[src/rtl/keypad_scanner_pkg.sv]
// Shared types and constants for the 4x4 keypad scanner and its column strobe.
package keypad_scanner_pkg;

  localparam int unsigned CNT_W = 16;
  localparam int unsigned COL_W = 4;
  localparam int unsigned ROW_W = 4;
  localparam int unsigned IDX_W = 2;
  localparam int unsigned KEY_W = 4;
  localparam int unsigned DBC_W = 4;

  localparam logic [COL_W-1:0] COL_RESET = 4'b1110;

  typedef enum logic [1:0] {
    ST_IDLE,
    ST_DEBOUNCE,
    ST_PRESSED,
    ST_RELEASE
  } state_e;

  // Outcome of one full four-column scan: exactly one key seen, or not.
  typedef struct packed {
    logic             single;
    logic [KEY_W-1:0] code;
  } scan_res_t;

  function automatic logic [KEY_W-1:0] pack_code(input logic [IDX_W-1:0] col_idx,
                                                 input logic [IDX_W-1:0] row_idx);
    return {col_idx, row_idx};
  endfunction

endpackage

[src/rtl/keypad_scanner_if.sv]
// Keypad matrix pins plus the decoded key outputs.
interface keypad_scanner_if;
  import keypad_scanner_pkg::*;

  logic [ROW_W-1:0] row;
  logic [COL_W-1:0] col;
  logic [KEY_W-1:0] key;
  logic             key_valid;
  logic             key_held;

  modport master (input row, output col, output key, output key_valid, output key_held);
  modport slave  (output row, input col, input key, input key_valid, input key_held);

endinterface

[src/rtl/keypad_scanner_scan_strobe.sv]
// Dwell counter and active-low column rotation; flags the sample cycle and the end of a full scan.
module keypad_scanner_scan_strobe
  import keypad_scanner_pkg::*;
#(
  parameter int unsigned SCAN_MAX = 65000
) (
  input  logic             clk,
  input  logic             rst_n,
  output logic [COL_W-1:0] col_o,
  output logic [IDX_W-1:0] col_idx_o,
  output logic             sample_c_o,
  output logic             scan_end_c_o
);

  logic [CNT_W-1:0] cnt_q;
  logic [IDX_W-1:0] col_idx_q;
  logic [COL_W-1:0] col_q;

  assign sample_c_o   = (cnt_q == CNT_W'(SCAN_MAX));
  assign scan_end_c_o = sample_c_o && (col_idx_q == IDX_W'(3));
  assign col_o        = col_q;
  assign col_idx_o    = col_idx_q;

  always_ff @(posedge clk or negedge rst_n) begin
    if (!rst_n) begin
      cnt_q     <= '0;
      col_idx_q <= '0;
      col_q     <= COL_RESET;
    end else if (sample_c_o) begin
      cnt_q     <= '0;
      col_idx_q <= col_idx_q + IDX_W'(1);
      col_q     <= {col_q[COL_W-2:0], col_q[COL_W-1]};
    end else begin
      cnt_q     <= cnt_q + CNT_W'(1);
    end
  end

endmodule

[src/rtl/keypad_scanner.sv]
// 4x4 keypad scanner: synchronizes rows, classifies each full scan, and debounces press/release.
module keypad_scanner
  import keypad_scanner_pkg::*;
#(
  parameter int unsigned SCAN_MAX       = 65000,
  parameter int unsigned DEBOUNCE_SCANS = 4
) (
  input  logic              clk,
  input  logic              rst_n,
  keypad_scanner_if.master  kp
);

  typedef logic [DBC_W:0] dbc_ext_t;
  localparam dbc_ext_t DBC_TERM = dbc_ext_t'(DEBOUNCE_SCANS);

  logic [COL_W-1:0] col_w;
  logic [IDX_W-1:0] col_idx_w;
  logic             sample_w;
  logic             scan_end_w;

  logic [ROW_W-1:0] row_meta_q;
  logic [ROW_W-1:0] row_sync_q;
  logic [1:0]       acc_cnt_q;
  logic [KEY_W-1:0] acc_code_q;

  state_e           state_q;
  logic [KEY_W-1:0] cand_q;
  logic [DBC_W-1:0] dbc_q;
  logic [KEY_W-1:0] key_q;
  logic             key_valid_q;
  logic             key_held_q;

  logic [2:0]       hits_c;
  logic [IDX_W-1:0] first_row_c;
  logic [2:0]       total_c;
  logic [1:0]       acc_cnt_d;
  logic [KEY_W-1:0] acc_code_d;
  scan_res_t        res_c;
  dbc_ext_t         dbc_inc_c;
  logic             dbc_done_c;

  keypad_scanner_scan_strobe #(
    .SCAN_MAX (SCAN_MAX)
  ) u_strobe (
    .clk          (clk),
    .rst_n        (rst_n),
    .col_o        (col_w),
    .col_idx_o    (col_idx_w),
    .sample_c_o   (sample_w),
    .scan_end_c_o (scan_end_w)
  );

  always_ff @(posedge clk or negedge rst_n) begin
    if (!rst_n) begin
      row_meta_q <= '1;
      row_sync_q <= '1;
    end else begin
      row_meta_q <= kp.row;
      row_sync_q <= row_meta_q;
    end
  end

  // Fold this column's sample into the running scan tally; the tally saturates at two presses.
  always_comb begin
    hits_c      = '0;
    first_row_c = '0;
    for (int r = ROW_W - 1; r >= 0; r--) begin
      if (!row_sync_q[r]) begin
        hits_c      = hits_c + 3'd1;
        first_row_c = IDX_W'(r);
      end
    end
    total_c      = 3'(acc_cnt_q) + hits_c;
    acc_cnt_d    = (total_c >= 3'd2) ? 2'd2 : total_c[1:0];
    acc_code_d   = (acc_cnt_q == 2'd0) ? pack_code(col_idx_w, first_row_c) : acc_code_q;
    res_c.single = (acc_cnt_d == 2'd1);
    res_c.code   = acc_code_d;
    dbc_inc_c    = dbc_ext_t'(dbc_q) + dbc_ext_t'(1);
    dbc_done_c   = (dbc_inc_c == DBC_TERM);
  end

  always_ff @(posedge clk or negedge rst_n) begin
    if (!rst_n) begin
      acc_cnt_q  <= '0;
      acc_code_q <= '0;
    end else if (sample_w) begin
      if (scan_end_w) begin
        acc_cnt_q  <= '0;
        acc_code_q <= '0;
      end else begin
        acc_cnt_q  <= acc_cnt_d;
        acc_code_q <= acc_code_d;
      end
    end
  end

  // Debounce FSM; it only moves on end-of-scan results.
  always_ff @(posedge clk or negedge rst_n) begin
    if (!rst_n) begin
      state_q     <= ST_IDLE;
      cand_q      <= '0;
      dbc_q       <= '0;
      key_q       <= '0;
      key_valid_q <= 1'b0;
      key_held_q  <= 1'b0;
    end else begin
      key_valid_q <= 1'b0;
      if (scan_end_w) begin
        case (state_q)
          ST_IDLE: begin
            if (res_c.single) begin
              cand_q <= res_c.code;
              if (DEBOUNCE_SCANS == 1) begin
                key_q       <= res_c.code;
                key_valid_q <= 1'b1;
                key_held_q  <= 1'b1;
                dbc_q       <= '0;
                state_q     <= ST_PRESSED;
              end else begin
                dbc_q   <= DBC_W'(1);
                state_q <= ST_DEBOUNCE;
              end
            end
          end
          ST_DEBOUNCE: begin
            if (!res_c.single) begin
              dbc_q   <= '0;
              state_q <= ST_IDLE;
            end else if (res_c.code != cand_q) begin
              cand_q <= res_c.code;
              dbc_q  <= DBC_W'(1);
            end else if (dbc_done_c) begin
              key_q       <= cand_q;
              key_valid_q <= 1'b1;
              key_held_q  <= 1'b1;
              dbc_q       <= '0;
              state_q     <= ST_PRESSED;
            end else begin
              dbc_q <= dbc_inc_c[DBC_W-1:0];
            end
          end
          ST_PRESSED: begin
            if (res_c.single && (res_c.code == key_q)) begin
              dbc_q <= '0;
            end else if (DEBOUNCE_SCANS == 1) begin
              key_held_q <= 1'b0;
              dbc_q      <= '0;
              state_q    <= ST_IDLE;
            end else begin
              dbc_q   <= DBC_W'(1);
              state_q <= ST_RELEASE;
            end
          end
          ST_RELEASE: begin
            if (res_c.single && (res_c.code == key_q)) begin
              dbc_q   <= '0;
              state_q <= ST_PRESSED;
            end else if (dbc_done_c) begin
              key_held_q <= 1'b0;
              dbc_q      <= '0;
              state_q    <= ST_IDLE;
            end else begin
              dbc_q <= dbc_inc_c[DBC_W-1:0];
            end
          end
          default: state_q <= ST_IDLE;
        endcase
      end
    end
  end

  assign kp.col       = col_w;
  assign kp.key       = key_q;
  assign kp.key_valid = key_valid_q;
  assign kp.key_held  = key_held_q;

endmodule

[src/flat_wrapper.sv]
// flat-port wrapper written by rule: the top's interface ports become plain ports
module keypad_scanner_flat import keypad_scanner_pkg::*;
#(
  parameter int unsigned SCAN_MAX       = 65000,
  parameter int unsigned DEBOUNCE_SCANS = 4
)
  (clk, rst_n, kp_row, kp_col, kp_key, kp_key_valid, kp_key_held);
  keypad_scanner_if kp_i ();
  input  logic clk;
  input  logic rst_n;
  input wire logic [$bits(kp_i.row)-1:0] kp_row;
  output wire logic [$bits(kp_i.col)-1:0] kp_col;
  output wire logic [$bits(kp_i.key)-1:0] kp_key;
  output wire logic [$bits(kp_i.key_valid)-1:0] kp_key_valid;
  output wire logic [$bits(kp_i.key_held)-1:0] kp_key_held;
  assign kp_i.row = kp_row;
  assign kp_col = kp_i.col;
  assign kp_key = kp_i.key;
  assign kp_key_valid = kp_i.key_valid;
  assign kp_key_held = kp_i.key_held;
  keypad_scanner #(.SCAN_MAX(SCAN_MAX), .DEBOUNCE_SCANS(DEBOUNCE_SCANS)) u_core (.clk(clk), .rst_n(rst_n), .kp(kp_i));
endmodule
[config.mk]
export PLATFORM = ihp-sg13g2
export DESIGN_NAME = keypad_scanner_flat
export DESIGN_NICKNAME = d
export VERILOG_FILES = /design/src/rtl/keypad_scanner_pkg.sv /design/src/rtl/keypad_scanner_if.sv /design/src/rtl/keypad_scanner_scan_strobe.sv /design/src/rtl/keypad_scanner.sv /design/src/flat_wrapper.sv
export SDC_FILE = /design/constraint.sdc
export NUM_CORES = 1
export LEC_CHECK = 0
export ABC_AREA = 1
export ABC_CLOCK_PERIOD_IN_PS = 1990
export BUFFER_PORTS_ARGS = -buffer_cell sg13g2_buf_2
export CELL_PAD_IN_SITES_DETAIL_PLACEMENT = 1
export CELL_PAD_IN_SITES_GLOBAL_PLACEMENT = 2
export CORE_AREA = 35 35 198 137
export DETAILED_ROUTE_END_ITERATION = 6
export DIE_AREA = 0 0 233 172
export PLACE_DENSITY = 0.66
export SLEW_MARGIN = 20
export SYNTH_ARGS = -nofsm -noshare
export SYNTH_HDL_FRONTEND = slang
export SYNTH_SLANG_ARGS = --single-unit
[constraint.sdc]
create_clock -name clk -period 1.99 [get_ports clk]
set_input_delay 0.398 -clock clk [delete_from_list [all_inputs] [get_ports clk]]
set_output_delay 0.398 -clock clk [all_outputs]
set_load 0.005 [all_outputs]
==> results of run 1 <==
[power by group through the flow]
| stage | sequential [mW] | clock [mW] | combinational, mW |
|---|---|---|---|
| 3_5_place_dp | 1.42 | 0 | 0.0511 |
| 6_report | 1.41 | 0.607 | 0.0501 |
| 5_1_grt | 1.41 | 0.676 | 0.0570 |
| 2_1_floorplan | 1.42 | 0 | 0.0214 |
| 4_1_cts | 1.41 | 0.631 | 0.0516 |
| 3_3_place_gp | 1.42 | 0 | 0.0502 |
[area by class of cell]
class,count,area [um2]
multi-input cells,214,1870
fillers,1168,10800
flip-flops and latches,52,2550
repair buffers,35,283
clock buffers,9,212
clock inverters,4,21.8
inverters,50,276
[worst max-delay path by stage]
stage,end,cells past startpoint,from
after floorplan,u_core.u_strobe.cnt_q[15],12,u_core.u_strobe.cnt_q[0]
after global placement,u_core.kp.key[1],12,u_core.acc_cnt_q[0]
after detailed placement,u_core.kp.key[2],12,u_core.acc_cnt_q[1]
after CTS,u_core.cand_q[0],10,u_core.acc_cnt_q[1]
after global routing,u_core.kp.key[3],12,u_core.acc_cnt_q[1]
final,u_core.kp.key[3],12,u_core.acc_cnt_q[1]
[kinds of logic (layout without fill, tap and decap cells)]
group,count (synthesis),in the layout,synth area share
DFF,52,52,0.541
buffers and inverters,53,98,0.0632
AOI/OAI and AO/OA,32,32,0.0616
and+or+nand+nor,171,171,0.300
xor gates and xnor gates,11,11,0.0339
[sequential cells by signal, indices dropped and copies added, names as in the netlist, 4 cells and up]
signal	cells
u_core.u_strobe.cnt_q	16
u_core.cand_q	4
u_core.kp.key	4
u_core.dbc_q	4
u_core.row_sync_q	4
u_core.row_meta_q	4
u_core.u_strobe.col_o	4
u_core.acc_code_q	4
[stage by stage]
stage	hold slack [ps]	cells	utilization	total power [mW]	area [um2]
after floorplan	184	319	-	1.44	4710
after global placement	187	348	0.309	1.47	4950
after detailed placement	187	348	0.309	1.47	4950
after CTS	202	361	0.324	2.09	5180
after global routing	203	364	0.326	2.14	5210
final	199	364	0.326	2.07	5210
[cells in the mapped netlist]
library cell	count	area (um2)
inv_1	48	261
inv_2	2	14.5
nand4_1	2	21.8
nand2_2	4	43.5
nand2_1	75	544
nor3_1	13	118
nor2b_1	8	72.6
nor2_2	3	32.7
a21oi_1	11	99.8
xor2_1	2	29.0
xnor2_1	9	131
o21ai_1	21	191
nor3_2	4	65.3
dfrbpq_1	52	2550
nand2b_1	6	54.4
and3_1	1	12.7
buf_1	3	21.8
nand3_1	19	172
nor2_1	33	240
nor2b_2	3	38.1
[layer usage]
layer	vias to the layer above	GRT usage	part of all wire
Metal1	1125	-	-
Metal2	907	0.0634	0.46
Metal3	2	0.0632	0.54
Metal4	0	0	0.00056
Metal5	-	0	0
==> flow_summary.ini, run 1 <==
[run_status]
status = completed

[setup_path]
required_ps = 2040
critPathSlowestCell = dfrbpq_1
regToRegSetupSlack_ps = 300
crit_chain = nor2_2, inv_1, nand2_1, nand2_1, xnor2_1, nor2_1, nand3_1, inv_1, and3_1, nand2_2, buf_1, o21ai_1
rr_startpoint = u_core.acc_cnt_q[1]
critical-path-top-delay-family = simple AND/OR/NAND/NOR gates
crit_type = reg -> reg
path_buf_inv = 3
cp_max_fo = 8
r2r_cells = 12
crit_path_start_kind = register
critPathArrivalTime_ps = 1740
end_kind = register
cpPeakStageDelay_ps = 210
r2r_end = u_core.kp.key[3]

[timing]
hold_viol = 0
slew_viol_final = 0
min_period_ps = 1690
worst_pin_slew_ps = 336
fin_skew_ps = 4.03
setup_ws_ps = 296
slew_headroom = 0.866
finalCritPeriodShare = 0.851
finalSetupTns_ps = 0
max_freq_ghz = 0.590
setup_viol = 0
rsz0062_at_grt = false
drv_fanout = 0

[finish]
layout-drive-gt1-share = 0.113
final_common_cell = nand2_1
diodes = 0
mostFrequentLayoutCells = 75 x nand2_1, 52 x inv_1, 52 x dfrbpq_1, 33 x nor2_1, 21 x o21ai_1
syn_to_final_growth_pct = 10.5
nets = 368

[clock_network]
hold_buffers = 0
cts_inserted_buffers = 9
clk_latency_ps = 180
cts_tree = built
cts_resized = 0
cts_buffer_depth = 2
cts_setup_buffers = 0
path_clk_slew_ps = 30
clock-sinks = 52
h-tree-depth = 3
cts-root-buf = buf_8

[min_path]
min_path_type = reg -> reg
hp-start = u_core.row_meta_q[0]
whs_endpoint = u_core.row_sync_q[0]
holdPathStages = 0

[floorplan]
fp.dieW_um = 233
n_tap_cell = 0
dieArea_um2 = 40100
dieHeight_um = 172
initial_core_util = 0.295
core-area_um2 = 16000
placementRows = 26
pin_count = 16

[synthesis]
avgSynthCellArea_um2 = 14.8
yosysWarnings = 1
synth_cell_types = 20
synth_area_um2 = 4710
synthesis.nets = 325
ys_seq_area_frac = 0.541
syn_inst = 319
ys_seq_elements = 52

[routing]
ant_nets = 0
drt-initial-drc-count = 36
wl_metal3_mm = 4.81
drc = 0
via_per_inst = 5.59
wl_metal2_mm = 4.06
dr_total_vias = 2034
wl_per_cell_um = 24.4
firstDrtPassIters = 4
dr_wl_metal4_um = 5
routed_wl_mm = 8.88

[placement]
dp_hpwl_mm = 6.92
routabilityCongestion = 0.471
portBuffers = 15
pre_cts_slack_ps = 260

[power_and_ir_drop]
ir_worst_vdd_v = 0.00691
clockPowerShare = 0.294
pwr-share-seq = 0.682
p_sw_frac = 0.148
power.leakage_nw = 660
p_switching_uw = 306
power_density_nw_per_um2 = 397
power_frac_comb = 0.024
intPower_mw = 1.76

[global_route]
grt_pass1_wl_mm = 14.3
grt_antenna_before_repair = 0
grt_max_degree = 9
track_usage = 0.0317
grt_pass1_vias = 2349
globalRoute.totalOverflow = 0

[run]
drv_cap = 0
Power figures use the tool's default switching activity.
==> run 2: changes to the inputs <==
CORE_AREA = 35 35 200 137   (was 35 35 198 137)
DIE_AREA = 0 0 235 172   (was 0 0 233 172)
SYNTH_HIERARCHICAL = 1   (was not set)
==> run 2 against run 1 <==
  * Hold slack worse by 6.2 ps
  * Largest cell class unchanged
  * Global-route usage about the same
  * Flip-flop and latch count unchanged
  * Critical path type unchanged
  * Final area rose by 0.66%
  * Highest routed layer unchanged
  * Sequential share of layout area is 0.32 points lower
  * Critical endpoint is now u_core/cand_q[3]
  * Routed wire length down 1.6%
  * Area after synthesis grew 1.7%
==> flow_summary.ini, run 2 <==
[synthesis]
yosysWarnings = 5
ys_seq_area_frac = 0.532
ys_seq_elements = 52
syn_inst = 319
yosysMostFrequentCell = nand2_1
synth_area_leaders = dfrbpq_1 53%, nand2_1 9.7%, nand2_2 5.5%, nor2_1 4.7%, inv_1 4.5%
synth_top_area_frac = 0.532
synth_area_um2 = 4790
synth_ff_type = dfrbpq_1
synth_common_cells = 64 x nand2_1, 52 x dfrbpq_1, 40 x inv_1
avgSynthCellArea_um2 = 15.0
synth_area_leader_cell = dfrbpq_1
synthesis.nets = 325
synth_cell_types = 24

[min_path]
min_path_type = reg -> reg
holdPathStages = 0
hp-start = u_core/row_meta_q[2]
whs_endpoint = u_core/row_sync_q[2]

[power_and_ir_drop]
p_sw_frac = 0.149
intPower_mw = 1.76
p_switching_uw = 308
clockPowerShare = 0.292
pwr-share-seq = 0.681
power_frac_comb = 0.027
power.leakage_nw = 671
power_density_nw_per_um2 = 395
ir_worst_vdd_v = 0.00271
p_total_mw = 2.07

[setup_path]
crit_path_start_kind = register
end_kind = register
cp_max_fo = 8
r2r_cells = 11
critPathArrivalTime_ps = 1690
required_ps = 2020
rr_startpoint = u_core/u_strobe/cnt_q[9]
crit_type = reg -> reg
r2r_end = u_core/cand_q[3]
regToRegSetupSlack_ps = 330

[placement]
portBuffers = 15
dp_hpwl_mm = 6.87
routabilityCongestion = 0.482

[clock_network]
path_clk_slew_ps = 30
hold_buffers = 0
cts_setup_buffers = 0
cts_tree = built
cts_inserted_buffers = 9
clk_latency_ps = 180
cts_buffer_depth = 2
cts-root-buf = buf_8
cts_resized = 0
clock-sinks = 52
h-tree-depth = 3

[global_route]
globalRoute.totalOverflow = 0
grt_max_degree = 9
grt_pass1_vias = 2455
track_usage = 0.0315
grt_pass1_wl_mm = 14.5
grt_antenna_before_repair = 0

[routing]
drt-initial-drc-count = 79
wl_per_cell_um = 24.4
wl_metal2_mm = 3.81
dr_total_vias = 2088
drc = 0
dr_wl_metal4_um = 12
firstDrtPassIters = 3
routed_wl_mm = 8.74
wl_metal3_mm = 4.93
via_per_inst = 5.83
ant_nets = 0

[finish]
seqCellArea_um2 = 2550
multiInputGateArea_um2 = 1960
syn_to_final_growth_pct = 9.35
n_fill_cell = 1180
nets = 362
diodes = 0
layout-drive-gt1-share = 0.179
final_common_cell = nand2_1
fin_util = 0.324
largest_reg_flops = 16
regMostFlops = u_core/u_strobe/cnt_q
mostFrequentLayoutCells = 64 x nand2_1, 52 x dfrbpq_1, 44 x inv_1, 31 x nor2_1, 24 x nand2_2

[timing]
rsz0062_at_grt = false
finalSetupTns_ps = 0
drv_fanout = 0
slew_headroom = 0.832
min_period_ps = 1660
worst_pin_slew_ps = 422
max_freq_ghz = 0.604
finalCritPeriodShare = 0.832
slew_viol_final = 0
fin_skew_ps = 6.21
hold_viol = 0
setup_viol = 0

[floorplan]
pin_count = 16
n_tap_cell = 0
dieArea_um2 = 40400
fp.dieW_um = 235
placementRows = 26
core-area_um2 = 16200
initial_core_util = 0.296
dieHeight_um = 172

[run]
drv_cap = 0

[run_status]
status = completed
run 2: per-layer routing:
metal	vias up	share of wire	track usage
Metal4	0	0.0014	0
Metal1	1125	-	-
Metal5	-	0	0
Metal3	2	0.56	0.0645
Metal2	961	0.44	0.0607
run 2: layout make-up:
class / count / area share
Inverter: 46 / 0.0512
Clock buffer: 9 / 0.0405
Timing Repair Buffer: 28 / 0.0440
Sequential cell: 52 / 0.486
Multi-Input combinational cell: 219 / 0.374
Clock inverter: 4 / 0.00416
run 2: cells by family after synthesis:
logic type | synth area share
compound gates | 0.0636
xor+xnor | 0.0242
buf+inv | 0.0594
flops | 0.532
simple gates | 0.321
run 2: metrics by stage:
step           hold slack [ps]  area, um2  setup slack (ps)  cells
2_1_floorplan              184       4790               441    319
3_3_place_gp               186       5010               307    345
3_5_place_dp               186       5010               325    345
4_1_cts                    196       5240               318    358
5_1_grt                    200       5240              89.8    358
6_report                   193       5240               334    358
run 2: power by group through the flow:
| stage | clock network [mW] | registers, mW | logic [mW] |
|---|---|---|---|
| after global routing | 0.663 | 1.41 | 0.0626 |
| after detailed placement | 0 | 1.42 | 0.0556 |
| after global placement | 0 | 1.42 | 0.0557 |
| after floorplan | 0 | 1.42 | 0.0273 |
| after CTS | 0.628 | 1.41 | 0.0564 |
| final | 0.605 | 1.41 | 0.0550 |
run 2: worst max path at each step:
stage	startpoint	to	slack, ps
after floorplan	u_core/u_strobe/cnt_q[9]	u_core/cand_q[0]	440
after global placement	u_core/u_strobe/cnt_q[9]	u_core/cand_q[3]	310
after detailed placement	u_core/u_strobe/cnt_q[9]	u_core/cand_q[2]	320
after CTS	u_core/u_strobe/cnt_q[9]	u_core/cand_q[3]	320
after global routing	u_core/u_strobe/cnt_q[9]	u_core/cand_q[3]	90
final	u_core/u_strobe/cnt_q[9]	u_core/cand_q[3]	330
run 2: critical path: stages, from the launching register on:
cell and delay [ps]:
dfrbpq_1 180, inv_1 60, nand4_1 110, nor4_1 190, nand2_1 130, inv_2 50, nand2_1 70, nor2b_1 90
inv_1 90, nor3_1 120, o21ai_1 250, o21ai_1 160
==> run 3: changes to the inputs <==
ABC_CLOCK_PERIOD_IN_PS = 1700   (was 1990)
clock period = 1.7 ns   (was 1.99 ns; I/O delays follow)
==> run 3 against run 2 <==
  * Critical path depth stayed put
  * Register-to-register slack worse by 160 ps
  * Clock skew is 2.6 ps lower
  * Final area is 1.4% higher
  * Sequential share of layout area is 0.68 points lower
  * Final cell count is 2.0% higher
  * Total power is 17% higher
  * Via count is 1.6% higher
  * Sequential power is 17% higher
  * Critical path type unchanged
  * Critical endpoint is now u_core/kp.key[0]
  * Largest cell class unchanged
  * Highest routed layer unchanged
==> flow_summary.ini, run 3 (synthesis results as in run 2) <==
[run_status]
status = completed

[setup_path]
crit_path_start_kind = register
required_ps = 1750
cp_max_fo = 5
crit_type = reg -> reg
r2r_end = u_core/kp.key[0]
rr_startpoint = u_core/u_strobe/cnt_q[9]
r2r_cells = 11
end_kind = register
critPathArrivalTime_ps = 1570
regToRegSetupSlack_ps = 180

[routing]
routed_wl_mm = 8.80
ant_nets = 0
wl_per_cell_um = 24.1
dr_total_vias = 2122
via_per_inst = 5.81
drc = 0
drt-initial-drc-count = 94
dr_wl_metal4_um = 22
firstDrtPassIters = 3
wl_metal3_mm = 4.76
wl_metal2_mm = 4.02

[floorplan]
placementRows = 26
n_tap_cell = 0
core-area_um2 = 16200
initial_core_util = 0.296
dieHeight_um = 172
pin_count = 16
fp.dieW_um = 235
dieArea_um2 = 40400

[clock_network]
path_clk_slew_ps = 30
clock-sinks = 52
cts_inserted_buffers = 9
cts_buffer_depth = 2
cts-root-buf = buf_8
h-tree-depth = 3
hold_buffers = 0
clk_latency_ps = 180
cts_tree = built

[global_route]
grt_pass1_vias = 2315
grt_pass1_wl_mm = 14.1
grt_antenna_before_repair = 0
globalRoute.totalOverflow = 0
track_usage = 0.0307
grt_max_degree = 9

[finish]
nets = 369
layout-drive-gt1-share = 0.189
fin_cells = 365
final_common_cell = nand2_1
mostFrequentLayoutCells = 64 x nand2_1, 52 x dfrbpq_1, 44 x inv_1, 31 x nor2_1, 24 x nand2_2
syn_to_final_growth_pct = 10.9
largest_reg_flops = 16
diodes = 0
regMostFlops = u_core/u_strobe/cnt_q
finalInstanceArea_um2 = 5310

[timing]
max_freq_ghz = 0.656
fin_skew_ps = 3.61
finalSetupTns_ps = 0
slew_headroom = 0.896
hold_viol = 0
rsz0062_at_grt = false
fin_hold_ws_ps = 192
setup_viol = 0
drv_fanout = 0
finalCritPeriodShare = 0.897
slew_viol_final = 0
min_period_ps = 1520
worst_pin_slew_ps = 262

[power_and_ir_drop]
power.leakage_nw = 666
pwr-share-seq = 0.679
clockPowerShare = 0.294
power_frac_comb = 0.027
power_density_nw_per_um2 = 457
p_sw_frac = 0.150
p_switching_uw = 365
intPower_mw = 2.07
ir_worst_vdd_v = 0.0143

[min_path]
whs_endpoint = u_core/row_sync_q[1]
holdPathStages = 0
hp-start = u_core/row_meta_q[1]
min_path_type = reg -> reg

[placement]
portBuffers = 15
dpl.cell_count = 349
dp_hpwl_mm = 6.90
dpl_cell_area_um2 = 5040
routabilityCongestion = 0.480

[run]
drv_cap = 0
==> run 3: per-stage QoR <==
| stage | setup slack [ps] | total power [mW] | utilization |
|---|---|---|---|
| floorplan | 151 | 1.70 | - |
| global placement | 148 | 1.73 | 0.312 |
| detailed placement | 72.5 | 1.73 | 0.312 |
| CTS | 66.1 | 2.45 | 0.326 |
| global route | 0.123 | 2.50 | 0.328 |
| finish | 176 | 2.43 | 0.328 |
==> run 3: how the worst max path moves through the flow <==
stage | start | to | slack [ps] | depth (start not counted)
finish | u_core/u_strobe/cnt_q[9] | u_core/kp.key[0] | 180 | 11
floorplan | u_core/u_strobe/cnt_q[9] | u_core/cand_q[0] | 150 | 13
CTS | u_core/u_strobe/cnt_q[9] | u_core/state_q[1] | 70 | 13
global placement | u_core/u_strobe/cnt_q[9] | u_core/state_q[1] | 150 | 13
global route | u_core/u_strobe/cnt_q[9] | u_core/dbc_q[1] | 0.1 | 11
detailed placement | u_core/u_strobe/cnt_q[9] | u_core/state_q[1] | 70 | 13
==> run 3: final cells by class <==
| type | instances | area [um2] |
|---|---|---|
| Clock buffer | 9 | 212 |
| Sequential cell | 52 | 2550 |
| Fill cell | 1186 | 10900 |
| Multi-Input combinational cell | 219 | 1970 |
| Timing Repair Buffer | 35 | 294 |
| Inverter | 46 | 269 |
| Clock inverter | 4 | 21.8 |
==> run 3: repair_timing <==
item                                    in CTS  in global routing
endpoints found under the setup margin       0                 13
gates resized for setup                      0                  1
hold endpoints to repair                     0                  0
setup buffers                                0                  3
==> run 3: routing by layer <==
layer / global-route usage / part of all wire / vias to the layer above
Metal1: - / - / 1139
Metal2: 0.0635 / 0.46 / 981
Metal3: 0.0593 / 0.54 / 2
Metal4: 0 / 0.0025 / 0
Metal5: 0 / 0 / -
==> run 3: power by group through the flow <==
stage,clock network [mW],logic [mW],registers (mW)
2_1_floorplan,0,0.0319,1.67
4_1_cts,0.734,0.0660,1.65
3_3_place_gp,0,0.0655,1.67
6_report,0.714,0.0655,1.65
3_5_place_dp,0,0.0656,1.67
5_1_grt,0.772,0.0753,1.65
==> run 3: critical path, stage by stage (launching register included) <==
cell	delay, ps
dfrbpq_1	180
inv_1	60
nand4_1	140
nor4_2	150
nand2_1	130
inv_2	60
nand2_1	80
nor2b_1	90
buf_1	140
nand2_2	130
buf_1	140
o21ai_1	100
